### config.mk
export PLATFORM = ihp-sg13g2
export DESIGN_NAME = exec_sequencer
export DESIGN_NICKNAME = d
export VERILOG_FILES = /design/src/rtl/exec_pkg.sv /design/src/rtl/alu16.sv /design/src/rtl/exec_sequencer.sv
export SDC_FILE = /design/constraint.sdc
export NUM_CORES = 1
export LEC_CHECK = 0
export BUFFER_PORTS_ARGS = -buffer_cell sg13g2_buf_4
export CAP_MARGIN = 40
export CORE_MARGIN = 20
export CORE_UTILIZATION = 56
export CTS_CLUSTER_DIAMETER = 60
export DETAILED_ROUTE_END_ITERATION = 8
export PLACE_DENSITY_LB_ADDON = 0.1
export SLEW_MARGIN = 10
export SYNTH_ARGS = -nofsm -noshare
export SYNTH_HDL_FRONTEND = slang
export SYNTH_HIERARCHICAL = 1
export SYNTH_SLANG_ARGS = --single-unit
### constraint.sdc
create_clock -name clk -period 2.6 [get_ports clk]
set_input_delay 0.13 -clock clk [delete_from_list [all_inputs] [get_ports clk]]
set_output_delay 0.13 -clock clk [all_outputs]
set_load 0.005 [all_outputs]
### src/rtl/exec_pkg.sv
// Shared definitions for the fetch/execute/writeback sequencer: opcodes, FSM states, instruction fields.
// Latency: n/a (definitions only).
// Backpressure: n/a.
// Build option: EXEC_MUL_EN makes opcode C a multiply instead of an undefined opcode.
package exec_pkg;

    localparam logic [3:0] OP_NOP  = 4'h0;
    localparam logic [3:0] OP_ADD  = 4'h1;
    localparam logic [3:0] OP_SUB  = 4'h2;
    localparam logic [3:0] OP_AND  = 4'h3;
    localparam logic [3:0] OP_OR   = 4'h4;
    localparam logic [3:0] OP_XOR  = 4'h5;
    localparam logic [3:0] OP_SHL  = 4'h6;
    localparam logic [3:0] OP_SHR  = 4'h7;
    localparam logic [3:0] OP_ADDI = 4'h8;
    localparam logic [3:0] OP_LDI  = 4'h9;
    localparam logic [3:0] OP_BEQZ = 4'hA;
    localparam logic [3:0] OP_JMP  = 4'hB;
    localparam logic [3:0] OP_MUL  = 4'hC;
    localparam logic [3:0] OP_HALT = 4'hF;

    // Instruction field bit positions
    localparam int OP_MSB   = 15;
    localparam int OP_LSB   = 12;
    localparam int RD_MSB   = 11;
    localparam int RD_LSB   = 9;
    localparam int RS1_MSB  = 8;
    localparam int RS1_LSB  = 6;
    localparam int RS2_MSB  = 5;
    localparam int RS2_LSB  = 3;
    localparam int IMM9_MSB = 8;

    localparam logic [2:0] REG_PC = 3'd7;

    typedef enum logic [2:0] {
        IDLE  = 3'd0,
        FETCH = 3'd1,
        EXEC  = 3'd2,
        WB    = 3'd3,
        PCUPD = 3'd4,
        HALT  = 3'd5
    } state_t;

    // Opcodes whose result lands in rd (and so need a WB cycle)
    function automatic logic op_writes_rd(input logic [3:0] op);
        logic w;
        w = (op >= OP_ADD) && (op <= OP_LDI);
`ifdef EXEC_MUL_EN
        w = w || (op == OP_MUL);
`endif
        return w;
    endfunction

    // Opcodes C..E are undefined unless the multiplier claims C
    function automatic logic op_illegal(input logic [3:0] op);
        logic ill;
        ill = (op >= 4'hC) && (op <= 4'hE);
`ifdef EXEC_MUL_EN
        ill = ill && (op != OP_MUL);
`endif
        return ill;
    endfunction

endpackage

### src/rtl/alu16.sv
// 16-bit combinational ALU: op, a, b, imm[8:0] -> result (modulo 2^16).
// Latency: combinational, zero cycles.
// Backpressure: none; the result is consumed in the same cycle.
// Build option: EXEC_MUL_EN adds MUL on opcode C (low 16 bits of a*b).
module alu16
    import exec_pkg::*;
#(
    parameter int IMM_W = 6
) (
    input  logic [3:0]  op,
    input  logic [15:0] a,
    input  logic [15:0] b,
    input  logic [8:0]  imm,
    output logic [15:0] result
);

    logic [15:0] imm_sext;
    assign imm_sext = {{(16-IMM_W){imm[IMM_W-1]}}, imm[IMM_W-1:0]};

`ifdef EXEC_MUL_EN
    logic [31:0] prod;
    assign prod = a * b;
`endif

    always_comb begin
        result = 16'h0000;
        case (op)
            OP_ADD:  result = a + b;
            OP_SUB:  result = a - b;
            OP_AND:  result = a & b;
            OP_OR:   result = a | b;
            OP_XOR:  result = a ^ b;
            OP_SHL:  result = a << b[3:0];
            OP_SHR:  result = a >> b[3:0];
            OP_ADDI: result = a + imm_sext;
            OP_LDI:  result = {7'd0, imm};
`ifdef EXEC_MUL_EN
            OP_MUL:  result = prod[15:0];
`endif
            default: result = 16'h0000;
        endcase
    end

endmodule

### src/rtl/exec_sequencer.sv
// Fetch/execute/writeback controller for the 16-bit 8-register core; all PC updates go through R7 writes.
// Latency: fetch wait + 3 cycles for rd-writing ops, fetch wait + 2 otherwise (rd==7 writes skip PCUPD).
// Backpressure: fetch stalls in FETCH until imem_ack; ack outside FETCH is ignored.
// Ports: clk/rst (sync, active-high); imem_req/addr/ack/data fetch port; pcout/out1/out2 regfile reads,
//        outaddr1/outaddr2 read addresses; regen/inaddr/wdata write port; retired/illegal pulses; halted level.
// Build option: EXEC_MUL_EN enables MUL on opcode C.
module exec_sequencer
    import exec_pkg::*;
#(
    parameter int PC_INC = 1,
    parameter int IMM_W  = 6
) (
    input  logic        clk,
    input  logic        rst,
    output logic        imem_req,
    output logic [15:0] imem_addr,
    input  logic        imem_ack,
    input  logic [15:0] imem_data,
    input  logic [15:0] pcout,
    output logic [2:0]  outaddr1,
    output logic [2:0]  outaddr2,
    input  logic [15:0] out1,
    input  logic [15:0] out2,
    output logic        regen,
    output logic [2:0]  inaddr,
    output logic [15:0] wdata,
    output logic        retired,
    output logic        illegal,
    output logic        halted
);

    state_t      state, state_nx;
    logic [15:0] ir;
    logic        regen_nx;
    logic [2:0]  inaddr_nx;
    logic [15:0] wdata_nx;

    logic [3:0]  op;
    logic [2:0]  rd;
    logic [15:0] alu_res;
    logic [15:0] pc_seq;
    logic [15:0] br_off;
    logic [15:0] next_pc;

    assign op       = ir[OP_MSB:OP_LSB];
    assign rd       = ir[RD_MSB:RD_LSB];
    assign outaddr1 = ir[RS1_MSB:RS1_LSB];
    assign outaddr2 = ir[RS2_MSB:RS2_LSB];

    assign pc_seq = pcout + 16'(PC_INC);
    assign br_off = {{(16-IMM_W){ir[IMM_W-1]}}, ir[IMM_W-1:0]};

    alu16 #(.IMM_W(IMM_W)) u_alu (
        .op     (op),
        .a      (out1),
        .b      (out2),
        .imm    (ir[IMM9_MSB:0]),
        .result (alu_res)
    );

    // PC value for instructions that do not write rd
    always_comb begin
        next_pc = pc_seq;
        case (op)
            OP_BEQZ: next_pc = (out1 == 16'h0000) ? (pc_seq + br_off) : pc_seq;
            OP_JMP:  next_pc = out1;
            default: next_pc = pc_seq;
        endcase
    end

    // Write-port values are registered on entry to WB/PCUPD so they are
    // stable for the whole write cycle; the remaining outputs are decoded
    // directly from the current state.
    always_comb begin
        state_nx  = state;
        regen_nx  = 1'b0;
        inaddr_nx = 3'd0;
        wdata_nx  = 16'h0000;
        imem_req  = 1'b0;
        imem_addr = 16'h0000;
        retired   = 1'b0;
        illegal   = 1'b0;
        halted    = 1'b0;
        case (state)
            IDLE: state_nx = FETCH;
            FETCH: begin
                imem_req  = 1'b1;
                imem_addr = pcout;
                if (imem_ack) state_nx = EXEC;
            end
            EXEC: begin
                illegal = op_illegal(op);
                if (op == OP_HALT) begin
                    retired  = 1'b1;
                    state_nx = HALT;
                end else if (op_writes_rd(op)) begin
                    state_nx  = WB;
                    regen_nx  = 1'b1;
                    inaddr_nx = rd;
                    wdata_nx  = alu_res;
                end else begin
                    state_nx  = PCUPD;
                    regen_nx  = 1'b1;
                    inaddr_nx = REG_PC;
                    wdata_nx  = next_pc;
                end
            end
            WB: begin
                if (rd == REG_PC) begin
                    // The result itself is the new PC; no sequential bump.
                    retired  = 1'b1;
                    state_nx = FETCH;
                end else begin
                    // R7 is not written until PCUPD, so pcout is still the
                    // address of this instruction.
                    state_nx  = PCUPD;
                    regen_nx  = 1'b1;
                    inaddr_nx = REG_PC;
                    wdata_nx  = pc_seq;
                end
            end
            PCUPD: begin
                retired  = 1'b1;
                state_nx = FETCH;
            end
            HALT: halted = 1'b1;
            default: state_nx = IDLE;
        endcase
    end

    always_ff @(posedge clk) begin
        if (rst) begin
            state  <= IDLE;
            ir     <= 16'h0000;
            regen  <= 1'b0;
            inaddr <= 3'd0;
            wdata  <= 16'h0000;
        end else begin
            state  <= state_nx;
            regen  <= regen_nx;
            inaddr <= inaddr_nx;
            wdata  <= wdata_nx;
            if (state == FETCH && imem_ack) ir <= imem_data;
        end
    end

endmodule
==> key figures, run 1 <==
Detailed routing
  – Total Wirelength: 37,200 um
  – Initial DRC count: 916
  – WL/cell: 27.0 um
  – Via Count: 9,146
  – # DRC: 0
  – DR pass1 iterations: 5
  – Vias per std cell: 6.64
  – Routed Antenna Nets: 0

Setup path
  – CP max FO: 4
  – Crit path kind: flip-flop to flip-flop
  – WP data required: 2.65 ns
  – CP Data Arrival Time: 2.88 ns
  – Kind of start point of the critical path: flip-flop
  – Setup crit end kind: flip-flop

Timing
  – Final number of max-transition violations: 0
  – Worst setup margin: -0.230 ns
  – Slew HR: 0.820
  – Final setup viols: 7
  – Worst Max-Slew Pin Slew: 0.452 ns
  – RSZ-0062 raised after global routing: yes
  – Max-fanout violation count: 0
  – Setup TNS: -1.29 ns
  – Tmin final: 2.83 ns
  – Period utilisation layout: 1.09
  – Final Hold Fails: 0
  – Max Clock Freq: 353 MHz
  – Clock skew: 0.00874 ns

Floorplan
  – Row count: 39
  – Starting Density: 0.573
  – Die Ht: 190 um
  – Tap Count: 0
  – Core area: 0.0221 sq mm
  – Die ar.: 0.0363 sq mm
  – I/O pin count: 113
  – Die Wd: 190 um

GRT
  – First-pass GRT wire length: 57,300 um
  – Vias in the first global route: 8,675
  – Total congestion overflow: 0
  – GRT Resource Usage Total: 0.135
  – Largest net degree at the start of global routing: 9
  – Initial antenna violation count: 0

Synth
  – Seq/Total Area, Yosys: 0.151
  – Synth top area share: 0.151
  – Synth top area cells: dfrbpq_1 15%, o21ai_1 9.3%, a21oi_1 7.4%
  – Synth area leader: dfrbpq_1
  – Ys Warns: 4
  – Synth Instances: 1,108
  – Count of cell types in the netlist: 38
  – Avg Inst Size Synth: 11.4 sq um
  – Register bit total from synthesis: 39
  – Synth Flop Type: dfrbpq_1
  – Cell Area, Synth: 0.0127 sq mm

Pwr
  – Pwr dens: 142 mW/mm^2
  – PnR Total Power: 2.21 mW
  – Lkg Pwr: 482 nW
  – Peak supply drop: 4.09 mV

CTS
  – Sink Count: 39
  – CTS tree: built
  – Num CTS Buffers: 9
  – H-tree depth: 3
  – Clk buf depth: 2
  – CTS root buffer: buf_8
  – Later-pin clock latency in the skew report: 0.18 ns
  – Reg clk slew, reported paths: 0.04 ns

Place
  – Placed cells: 1,317
  – DP Wirelength: 29,900 um
  – Pre-CTS WS: -0.161 ns
  – Final Wtd Congestion: 0.557
  – I/O Buffers: 112

Final layout
  – Nets: 1,440
  – Area growth syn-to-layout: 22.2%
  – Final std cells w/o fill: 1,378
  – Commonest non-fill, non-tap cell in the layout: buf_1
  – Share of layout cells above drive strength 1: 0.130
  – Antenna Cells: 0
  – Final core occ: 0.700
  – Most frequent cells in the layout: 206 x buf_1, 130 x o21ai_1, 127 x nand2_1, 112 x buf_4, 100 x a21oi_1

Min path
  – Hold Path Class: input port to flip-flop

Flow run
  – MaxCap Viol Count: 0

Status
  – Status: finished with violations
  – Violated checks: setup timing
## layer usage
layer,wire length [um],GRT usage,vias up
Metal3,16900,0.217,536
Metal1,-,-,4431
Metal5,105,0,-
Metal2,17200,0.329,4166
Metal4,3000,0.00581,13
## cells in the mapped netlist (9+ instances only)
library cell	n
nor4_1	14
nor2_1	85
nand2_1	127
inv_1	63
a221oi_1	32
or2_1	11
dfrbpq_1	39
nor3_1	39
nand3_1	45
and2_1	43
nand2b_1	16
o21ai_1	130
mux2_1	33
a22oi_1	39
buf_2	14
mux4_1	13
nand4_1	17
nor2b_1	9
a21o_1	23
and3_1	16
a21oi_1	104
xnor2_1	37
buf_1	89
xor2_1	11
## critical path, stage by stage, from the launching register on
cell and delay, ns:
dfrbpq_2 0.19, or2_1 0.12, buf_2 0.09, buf_2 0.08
a21oi_2 0.12, a21oi_2 0.11, or3_1 0.17, a221oi_1 0.13
nand4_1 0.19, a221oi_1 0.22, a22oi_1 0.11, and4_1 0.12
nor3_2 0.14, o21ai_1 0.08, nand2_1 0.05, xnor2_1 0.10
o21ai_1 0.12, o21ai_1 0.15, or2_1 0.14, a221oi_1 0.06
o21ai_1 0.11, nand3_1 0.11
## cell families (layout without fill, tap and decap cells)
kind of cell | Yosys count | after routing | synth area share
buffers and inverters | 183 | 415 | 0.120
XOR/XNOR | 48 | 48 | 0.0549
AO/OA/AOI/OAI | 330 | 330 | 0.263
AND/OR/NAND/NOR | 461 | 461 | 0.325
flip-flops | 39 | 39 | 0.151
other | 1 | 39 | 0.000572
multiplexers | 46 | 46 | 0.0863
## state kept, by name, indices dropped and copies added, names as in the netlist
| name | cells |
|---|---|
| ir | 16 |
| regen | 1 |
| inaddr | 3 |
| wdata | 16 |
| state | 3 |
## stage by stage
| step | hold slack (ns) | instance area [sq um] |
|---|---|---|
| final | 0.115 | 15500 |
| after global placement | 0.297 | 14700 |
| after CTS | 0.0969 | 15500 |
| after detailed placement | 0.297 | 14700 |
| after floorplan | 0.236 | 13000 |
| after global routing | 0.0978 | 15500 |
## power by group
| group | internal, mW | switching, mW |
|---|---|---|
| logic | 0.381 | 0.502 |
| registers | 0.835 | 0.0123 |
| clock network | 0.282 | 0.194 |
## path summary, 6_finish.rpt
check        slack, ns  cells after the start    from         to
max              -0.23                     21  ir[14]  wdata[10]
min               0.12                      2     rst      ir[9]
max reg2reg      -0.23                     21  ir[14]  wdata[10]
min reg2reg       0.32                      2   ir[9]      ir[9]
## timing repair
action	CTS	global route
pin swaps	24	14
endpoints found under the setup margin	5	11
setup buffers	50	7
hold buffers	0	0
cloned	0	0
resized for setup	19	16
## final cells by class
class | count | area (sq um)
Multi-Input combinational cell | 885 | 9330
Tie cell | 39 | 283
Timing Repair Buffer | 336 | 3370
Clock buffer | 15 | 256
Inverter | 63 | 343
Clock inverter | 1 | 5.44
Fill cell | 1254 | 6650
Sequential cell | 39 | 1920
Note: power is estimated with default switching activity, not from simulation.
==> run 2, diff against run 1 <==
--- a/config.mk
+++ b/config.mk
@@ -8,8 +8,9 @@
 export BUFFER_PORTS_ARGS = -buffer_cell sg13g2_buf_4
 export CAP_MARGIN = 40
 export CORE_MARGIN = 20
-export CORE_UTILIZATION = 56
-export CTS_CLUSTER_DIAMETER = 60
+export CORE_UTILIZATION = 60
+export CTS_BUF_LIST = sg13g2_buf_8
+export CTS_CLUSTER_DIAMETER = 200
 export DETAILED_ROUTE_END_ITERATION = 8
 export PLACE_DENSITY_LB_ADDON = 0.1
 export SLEW_MARGIN = 10
==> constraint.sdc (replaced) <==
create_clock -name clk -period 3 [get_ports clk]
set_input_delay 0.15 -clock clk [delete_from_list [all_inputs] [get_ports clk]]
set_output_delay 0.15 -clock clk [all_outputs]
set_load 0.005 [all_outputs]
==> run 2 against run 1 <==
Against the previous run:
- the flow now finishes without violations
- final area shrank 5.3%
- sequential cell count unchanged
- worst setup slack better by 0.33 ns
- register-to-register slack better by 0.33 ns
- worst hold slack better by 0.015 ns
- fmax down 2.5%
- via count decreased by 4.8%
- final cell count fell by 7.2%
- first-iteration DRC count decreased by 5.9%
- critical path type unchanged
- critical endpoint unchanged
- largest power group is now sequential cells
- highest routed layer unchanged
==> key figures, run 2 (synthesis results as in run 1) <==
Timing
  – Final number of max-transition violations: 0 (unchanged)
  – Tmin final: 2.90 ns (was 2.83 ns)
  – Slew HR: 0.751 (was 0.820)
  – Worst Max-Slew Pin Slew: 0.625 ns (was 0.452 ns)
  – Final Hold Fails: 0 (unchanged)
  – Worst setup margin: 0.0959 ns (was -0.230 ns)
  – Clock skew: 0.00583 ns (was 0.00874 ns)
  – Final setup viols: 0 (was 7)
  – Max Clock Freq: 344 MHz (was 353 MHz)
  – Max-fanout violation count: 0 (unchanged)
  – Period utilisation layout: 0.968 (was 1.09)

Pwr
  – PnR Total Power: 1.82 mW (was 2.21 mW)
  – Peak supply drop: 4.98 mV (was 4.09 mV)
  – Pwr dens: 124 mW/mm^2 (was 142 mW/mm^2)
  – Lkg Pwr: 418 nW (was 482 nW)

Final layout
  – Area growth syn-to-layout: 15.7% (was 22.2%)
  – Nets: 1,347 (was 1,440)
  – Biggest regs: ir x16, wdata x16 (unchanged)
  – Final Cell Area: 0.0147 sq mm (was 0.0155 sq mm)
  – Fillers: 1,106 (was 1,254)
  – Final core occ: 0.724 (was 0.700)
  – Antenna Cells: 0 (unchanged)
  – Commonest non-fill, non-tap cell in the layout: o21ai_1 (was buf_1)
  – Share of layout cells above drive strength 1: 0.124 (was 0.130)
  – Most frequent cells in the layout: 130 x o21ai_1, 127 x nand2_1, 123 x buf_1, 113 x buf_4, 102 x a21oi_1 (was 206 x buf_1, 130 x o21ai_1, 127 x nand2_1, 112 x buf_4, 100 x a21oi_1)

CTS
  – CTS tree: built (unchanged)
  – Reg clk slew, reported paths: 0.03 ns (was 0.04 ns)
  – Later-pin clock latency in the skew report: 0.17 ns (was 0.18 ns)
  – CTS root buffer: buf_8 (unchanged)
  – Num CTS Buffers: 9 (unchanged)
  – H-tree depth: 3 (unchanged)
  – Sink Count: 39 (unchanged)
  – Clk buf depth: 2 (unchanged)

Setup path
  – Kind of start point of the critical path: flip-flop (unchanged)
  – Crit path kind: flip-flop to flip-flop (unchanged)
  – Setup crit end kind: flip-flop (unchanged)
  – CP Data Arrival Time: 2.94 ns (was 2.88 ns)
  – CP max FO: 8 (was 4)
  – WP data required: 3.03 ns (was 2.65 ns)
  – Worst r2r path cells: 19 (was 21)

Floorplan
  – Die ar.: 0.0344 sq mm (was 0.0363 sq mm)
  – Die Ht: 185 um (was 190 um)
  – Starting Density: 0.625 (was 0.573)
  – Die Wd: 185 um (was 190 um)
  – I/O pin count: 113 (unchanged)
  – Tap Count: 0 (unchanged)
  – Core area: 0.0203 sq mm (was 0.0221 sq mm)
  – Row count: 37 (was 39)

Detailed routing
  – Metal2 WL: 16,000 um (was 17,200 um)
  – Metal4 WL: 3100 um (was 3000 um)
  – Metal3 WL post-DR: 16,300 um (was 16,900 um)
  – Via Count: 8,703 (was 9,146)
  – # DRC: 0 (unchanged)
  – WL/cell: 27.7 um (was 27.0 um)
  – DR pass1 iterations: 4 (was 5)
  – DR top layer: Metal5 (unchanged)
  – Initial DRC count: 862 (was 916)
  – Routed Antenna Nets: 0 (unchanged)
  – Vias per std cell: 6.80 (was 6.64)
  – Total Wirelength: 35,500 um (was 37,200 um)

Place
  – DP Wirelength: 29,300 um (was 29,900 um)
  – Final Wtd Congestion: 0.543 (was 0.557)
  – Area after DPL: 0.0143 sq mm (was 0.0147 sq mm)
  – I/O Buffers: 112 (unchanged)
  – Pre-CTS WS: 0.109 ns (was -0.161 ns)

GRT
  – Initial antenna violation count: 0 (unchanged)
  – Largest net degree at the start of global routing: 9 (unchanged)
  – Total congestion overflow: 0 (unchanged)
  – GRT Resource Usage Total: 0.136 (was 0.135)
  – Vias in the first global route: 8,257 (was 8,675)
  – First-pass GRT wire length: 54,500 um (was 57,300 um)

Min path
  – Hold Path Class: input port to flip-flop (unchanged)
  – Hold path depth: 2 (unchanged)

Flow run
  – MaxCap Viol Count: 0 (unchanged)

Status
  – Status: complete, no violations (was finished with violations)
## run 2: changes by cell type in the layout (fill, tap and decap cells not counted), sizes merged
cell	delta
buf	-99
## run 2: worst paths after layout
check / start / end / slack (ns)
worst max-delay path: ir[14] / wdata[10] / 0.1
worst min register to register: ir[9] / ir[9] / 0.32
worst min-delay path: rst / ir[5] / 0.13
worst max register to register: ir[14] / wdata[10] / 0.1
## run 2: routing by layer
| layer | track usage | vias up |
|---|---|---|
| Metal1 | - | 4240 |
| Metal4 | 0.0100 | 18 |
| Metal3 | 0.224 | 513 |
| Metal2 | 0.323 | 3932 |
| Metal5 | 0.000722 | - |
## run 2: where the power goes
| group | switching (mW) | internal [mW] |
|---|---|---|
| clock | 0.164 | 0.222 |
| sequential | 0.0119 | 0.724 |
| combinational | 0.405 | 0.294 |
| total | 0.581 | 1.24 |
## run 2: metrics by stage
step / instances / TNS (ns) / hold slack, ns
6_report: 1279 / 0 / 0.130
5_1_grt: 1279 / -0.0929 / 0.121
4_1_cts: 1266 / 0 / 0.118
3_5_place_dp: 1256 / 0 / 0.306
3_3_place_gp: 1256 / 0 / 0.302
2_1_floorplan: 1146 / 0 / 0.256
## run 2: area by class of cell
cell class	instances	area, sq um	area share
Clock buffer	9	212	0.0145
Clock inverter	1	5.44	0.000371
Inverter	63	345	0.0235
Multi-Input combinational cell	885	9300	0.634
Sequential cell	39	1920	0.131
Tie cell	39	283	0.0193
Timing Repair Buffer	243	2610	0.178
## run 2: what timing repair did
action	CTS	global route
setup endpoints to repair	0	3
setup buffers	0	13
gates resized for setup	0	22
hold buffers	0	0
## run 2: critical path, stage by stage, from the launching register on
cell and delay (ns):
dfrbpq_2 0.20, or2_2 0.20, a21oi_2 0.11, buf_2 0.15, o21ai_1 0.11, a221oi_1 0.20, nand4_1 0.17, a221oi_1 0.24
a22oi_1 0.13, and4_1 0.13, nor3_2 0.18, o21ai_1 0.11, nand2_1 0.07, xnor2_1 0.10, o21ai_1 0.08, o21ai_1 0.14
or2_1 0.15, a221oi_1 0.05, o21ai_1 0.14, nand3_1 0.11
==> run 3, diff against run 2 <==
--- a/config.mk
+++ b/config.mk
@@ -7,12 +7,15 @@
 export LEC_CHECK = 0
 export BUFFER_PORTS_ARGS = -buffer_cell sg13g2_buf_4
 export CAP_MARGIN = 40
+export CORE_ASPECT_RATIO = 2
 export CORE_MARGIN = 20
 export CORE_UTILIZATION = 60
 export CTS_BUF_LIST = sg13g2_buf_8
 export CTS_CLUSTER_DIAMETER = 200
+export CTS_CLUSTER_SIZE = 8
 export DETAILED_ROUTE_END_ITERATION = 8
 export PLACE_DENSITY_LB_ADDON = 0.1
+export RECOVER_POWER = 100
 export SLEW_MARGIN = 10
 export SYNTH_ARGS = -nofsm -noshare
 export SYNTH_HDL_FRONTEND = slang
==> run 3 against run 2 <==
Against the previous run:
- the run now ends with setup timing unresolved
- wire length increased by 12%
- sequential power barely moved
- register-to-register slack got worse by 0.36 ns
- core utilization up 0.99 points
- clock skew increased by 0.0022 ns
- final cell count is 3.8% higher
- sequential share of layout area is 0.31 points lower
- critical endpoint is now wdata[1]
==> key figures, run 3 (synthesis results as in run 1) <==
Detailed routing
  – Initial DRC count: 1,229 (was 862)
  – Routed Antenna Nets: 0 (unchanged)
  – Vias per std cell: 7.15 (was 6.80)
  – Metal2 WL: 17,900 um (was 16,000 um)
  – Total Wirelength: 39,900 um (was 35,500 um)
  – WL/cell: 30.0 um (was 27.7 um)
  – Via Count: 9,493 (was 8,703)
  – DR pass1 iterations: 5 (was 4)
  – Metal3 WL post-DR: 12,900 um (was 16,300 um)
  – # DRC: 0 (unchanged)
  – Metal4 WL: 8800 um (was 3100 um)

Setup path
  – Most used cell, CP: buf_1 (was o21ai_1)
  – Setup crit end kind: flip-flop (unchanged)
  – R2R setup slack: -0.26 ns (was 0.1 ns)
  – Critical Path Max Stage Delay: 0.31 ns (was 0.24 ns)
  – CP Data Arrival Time: 3.31 ns (was 2.94 ns)
  – CP max-delay cell: a221oi_1 (unchanged)
  – CP max FO: 7 (was 8)
  – Kind of start point of the critical path: flip-flop (unchanged)
  – Crit path kind: flip-flop to flip-flop (unchanged)
  – WP data required: 3.04 ns (was 3.03 ns)

GRT
  – Largest net degree at the start of global routing: 9 (unchanged)
  – Vias in the first global route: 7,962 (was 8,257)
  – GRT Resource Usage Total: 0.146 (was 0.136)
  – GR Util Metal3: 0.163 (was 0.224)
  – First-pass GRT wire length: 56,600 um (was 54,500 um)
  – Metal4 Track Usage GR: 0.0591 (was 0.0100)
  – GR peak layer: Metal2 (unchanged)
  – Total congestion overflow: 0 (unchanged)
  – Grt Metal2 use: 0.393 (was 0.323)
  – Initial antenna violation count: 0 (unchanged)

Status
  – Status: finished with violations (was complete, no violations)
  – Violated checks: setup timing

Floorplan
  – Die ar.: 0.0351 sq mm (was 0.0344 sq mm)
  – Die Ht: 246 um (was 185 um)
  – Starting Density: 0.619 (was 0.625)
  – Core area: 0.0205 sq mm (was 0.0203 sq mm)
  – I/O pin count: 113 (unchanged)
  – Die Wd: 143 um (was 185 um)
  – Tap Count: 0 (unchanged)
  – Row count: 53 (was 37)

CTS
  – Later-pin clock latency in the skew report: 0.18 ns (was 0.17 ns)
  – CTS tree: built (unchanged)
  – Clk buf depth: 2 (unchanged)
  – Num CTS Buffers: 9 (unchanged)
  – H-tree depth: 3 (unchanged)
  – Sink Count: 39 (unchanged)
  – Reg clk slew, reported paths: 0.04 ns (was 0.03 ns)
  – CTS root buffer: buf_8 (unchanged)

Final layout
  – Nets: 1,395 (was 1,347)
  – Multi-input gate area: 0.00929 sq mm (was 0.00930 sq mm)
  – Share of layout cells above drive strength 1: 0.0882 (was 0.124)
  – Biggest regs: ir x16, wdata x16 (unchanged)
  – Antenna Cells: 0 (unchanged)
  – Commonest non-fill, non-tap cell in the layout: buf_1 (was o21ai_1)
  – Fillers: 1,087 (was 1,106)
  – Most frequent cells in the layout: 169 x buf_1, 130 x o21ai_1, 126 x nand2_1, 100 x a21oi_1, 83 x nor2_1 (was 130 x o21ai_1, 127 x nand2_1, 123 x buf_1, 113 x buf_4, 102 x a21oi_1)
  – Final std cells w/o fill: 1,327 (was 1,279)
  – Area growth syn-to-layout: 18.5% (was 15.7%)
  – Seq. cell area: 0.00192 sq mm (unchanged)

Pwr
  – Peak supply drop: 7.66 mV (was 4.98 mV)
  – Clock share of power: 0.206 (was 0.212)
  – Pwr dens: 125 mW/mm^2 (was 124 mW/mm^2)
  – Sw Share: 0.332 (was 0.319)
  – Lkg Pwr: 408 nW (was 418 nW)
  – Combinational fraction of design power: 0.404 (was 0.384)
  – Total internal power: 1.26 mW (was 1.24 mW)
  – Share of power burned in registers: 0.390 (was 0.404)
  – PnR Total Power: 1.88 mW (was 1.82 mW)
  – P_sw: 626 uW (was 581 uW)

Timing
  – Tmin final: 3.26 ns (was 2.90 ns)
  – Worst Max-Slew Pin Slew: 0.432 ns (was 0.625 ns)
  – Final Hold Fails: 0 (unchanged)
  – Max Clock Freq: 306 MHz (was 344 MHz)
  – Slew HR: 0.828 (was 0.751)
  – RSZ-0062 raised after global routing: yes
  – Period utilisation layout: 1.09 (was 0.968)
  – Worst setup margin: -0.265 ns (was 0.0959 ns)
  – Final number of max-transition violations: 0 (unchanged)
  – Max-fanout violation count: 0 (unchanged)
  – Clock skew: 0.00807 ns (was 0.00583 ns)
  – Final setup viols: 4 (was 0)

Flow run
  – MaxCap Viol Count: 0 (unchanged)

Place
  – Final Wtd Congestion: 0.635 (was 0.543)
  – Placed cells: 1,260 (was 1,256)
  – I/O Buffers: 112 (unchanged)
  – DP Wirelength: 32,100 um (was 29,300 um)

Min path
  – Hold Path Class: input port to flip-flop (unchanged)
run 3: cell type report:
type | count | area share
multi-input combinational | 885 | 0.618
timing repair buffer | 291 | 0.198
sequential | 39 | 0.128
inverter | 63 | 0.0228
tie | 39 | 0.0188
clock buffer | 9 | 0.0141
clock inverter | 1 | 0.000362
run 3: worst paths after layout:
path                from        to  cells past startpoint
setup / recovery  ir[12]  wdata[1]                     30
hold / removal       rst     ir[2]                      2
setup reg to reg  ir[12]  wdata[1]                     30
hold reg to reg   ir[10]    ir[10]                      2
run 3: through the flow:
step / setup TNS [ns] / hold WS (ns) / setup WS (ns) / cell area, sq um / utilization
floorplan: 0 / 0.256 / 0.335 / 13000 / -
global placement: 0 / 0.300 / 0.134 / 14300 / 0.698
detailed placement: 0 / 0.304 / 0.0606 / 14300 / 0.698
CTS: 0 / 0.110 / 0.0750 / 14500 / 0.709
global route: -1.03 / 0.113 / -0.333 / 15000 / 0.734
finish: -0.358 / 0.124 / -0.265 / 15000 / 0.734
run 3: repair_timing:
action                     CTS  global route
setup buffers                0            58
hold buffers                 0             0
gates resized for setup      0            25
setup endpoints to repair    0             5
run 3: critical path: cells and delay by family (launching register included):
| family | cells | cell delay [ns] |
|---|---|---|
| buffers and inverters | 21 | 1.75 |
| AOI/OAI and AO/OA | 6 | 0.78 |
| xor gates and xnor gates | 2 | 0.21 |
| DFF | 1 | 0.21 |
| and+or+nand+nor | 1 | 0.19 |
run 3: per-layer routing:
metal	vias up	share of wire
Metal1	4335	-
Metal2	4217	0.45
Metal3	889	0.32
Metal4	52	0.22
Metal5	-	0.0065
run 3: power groups by stage:
stage | Sequential, mW | Combinational (mW) | Clock (mW)
2_1_floorplan | 0.736 | 0.477 | 0
3_3_place_gp | 0.740 | 0.684 | 0
3_5_place_dp | 0.740 | 0.693 | 0
4_1_cts | 0.733 | 0.696 | 0.393
5_1_grt | 0.735 | 0.819 | 0.414
6_report | 0.735 | 0.761 | 0.389
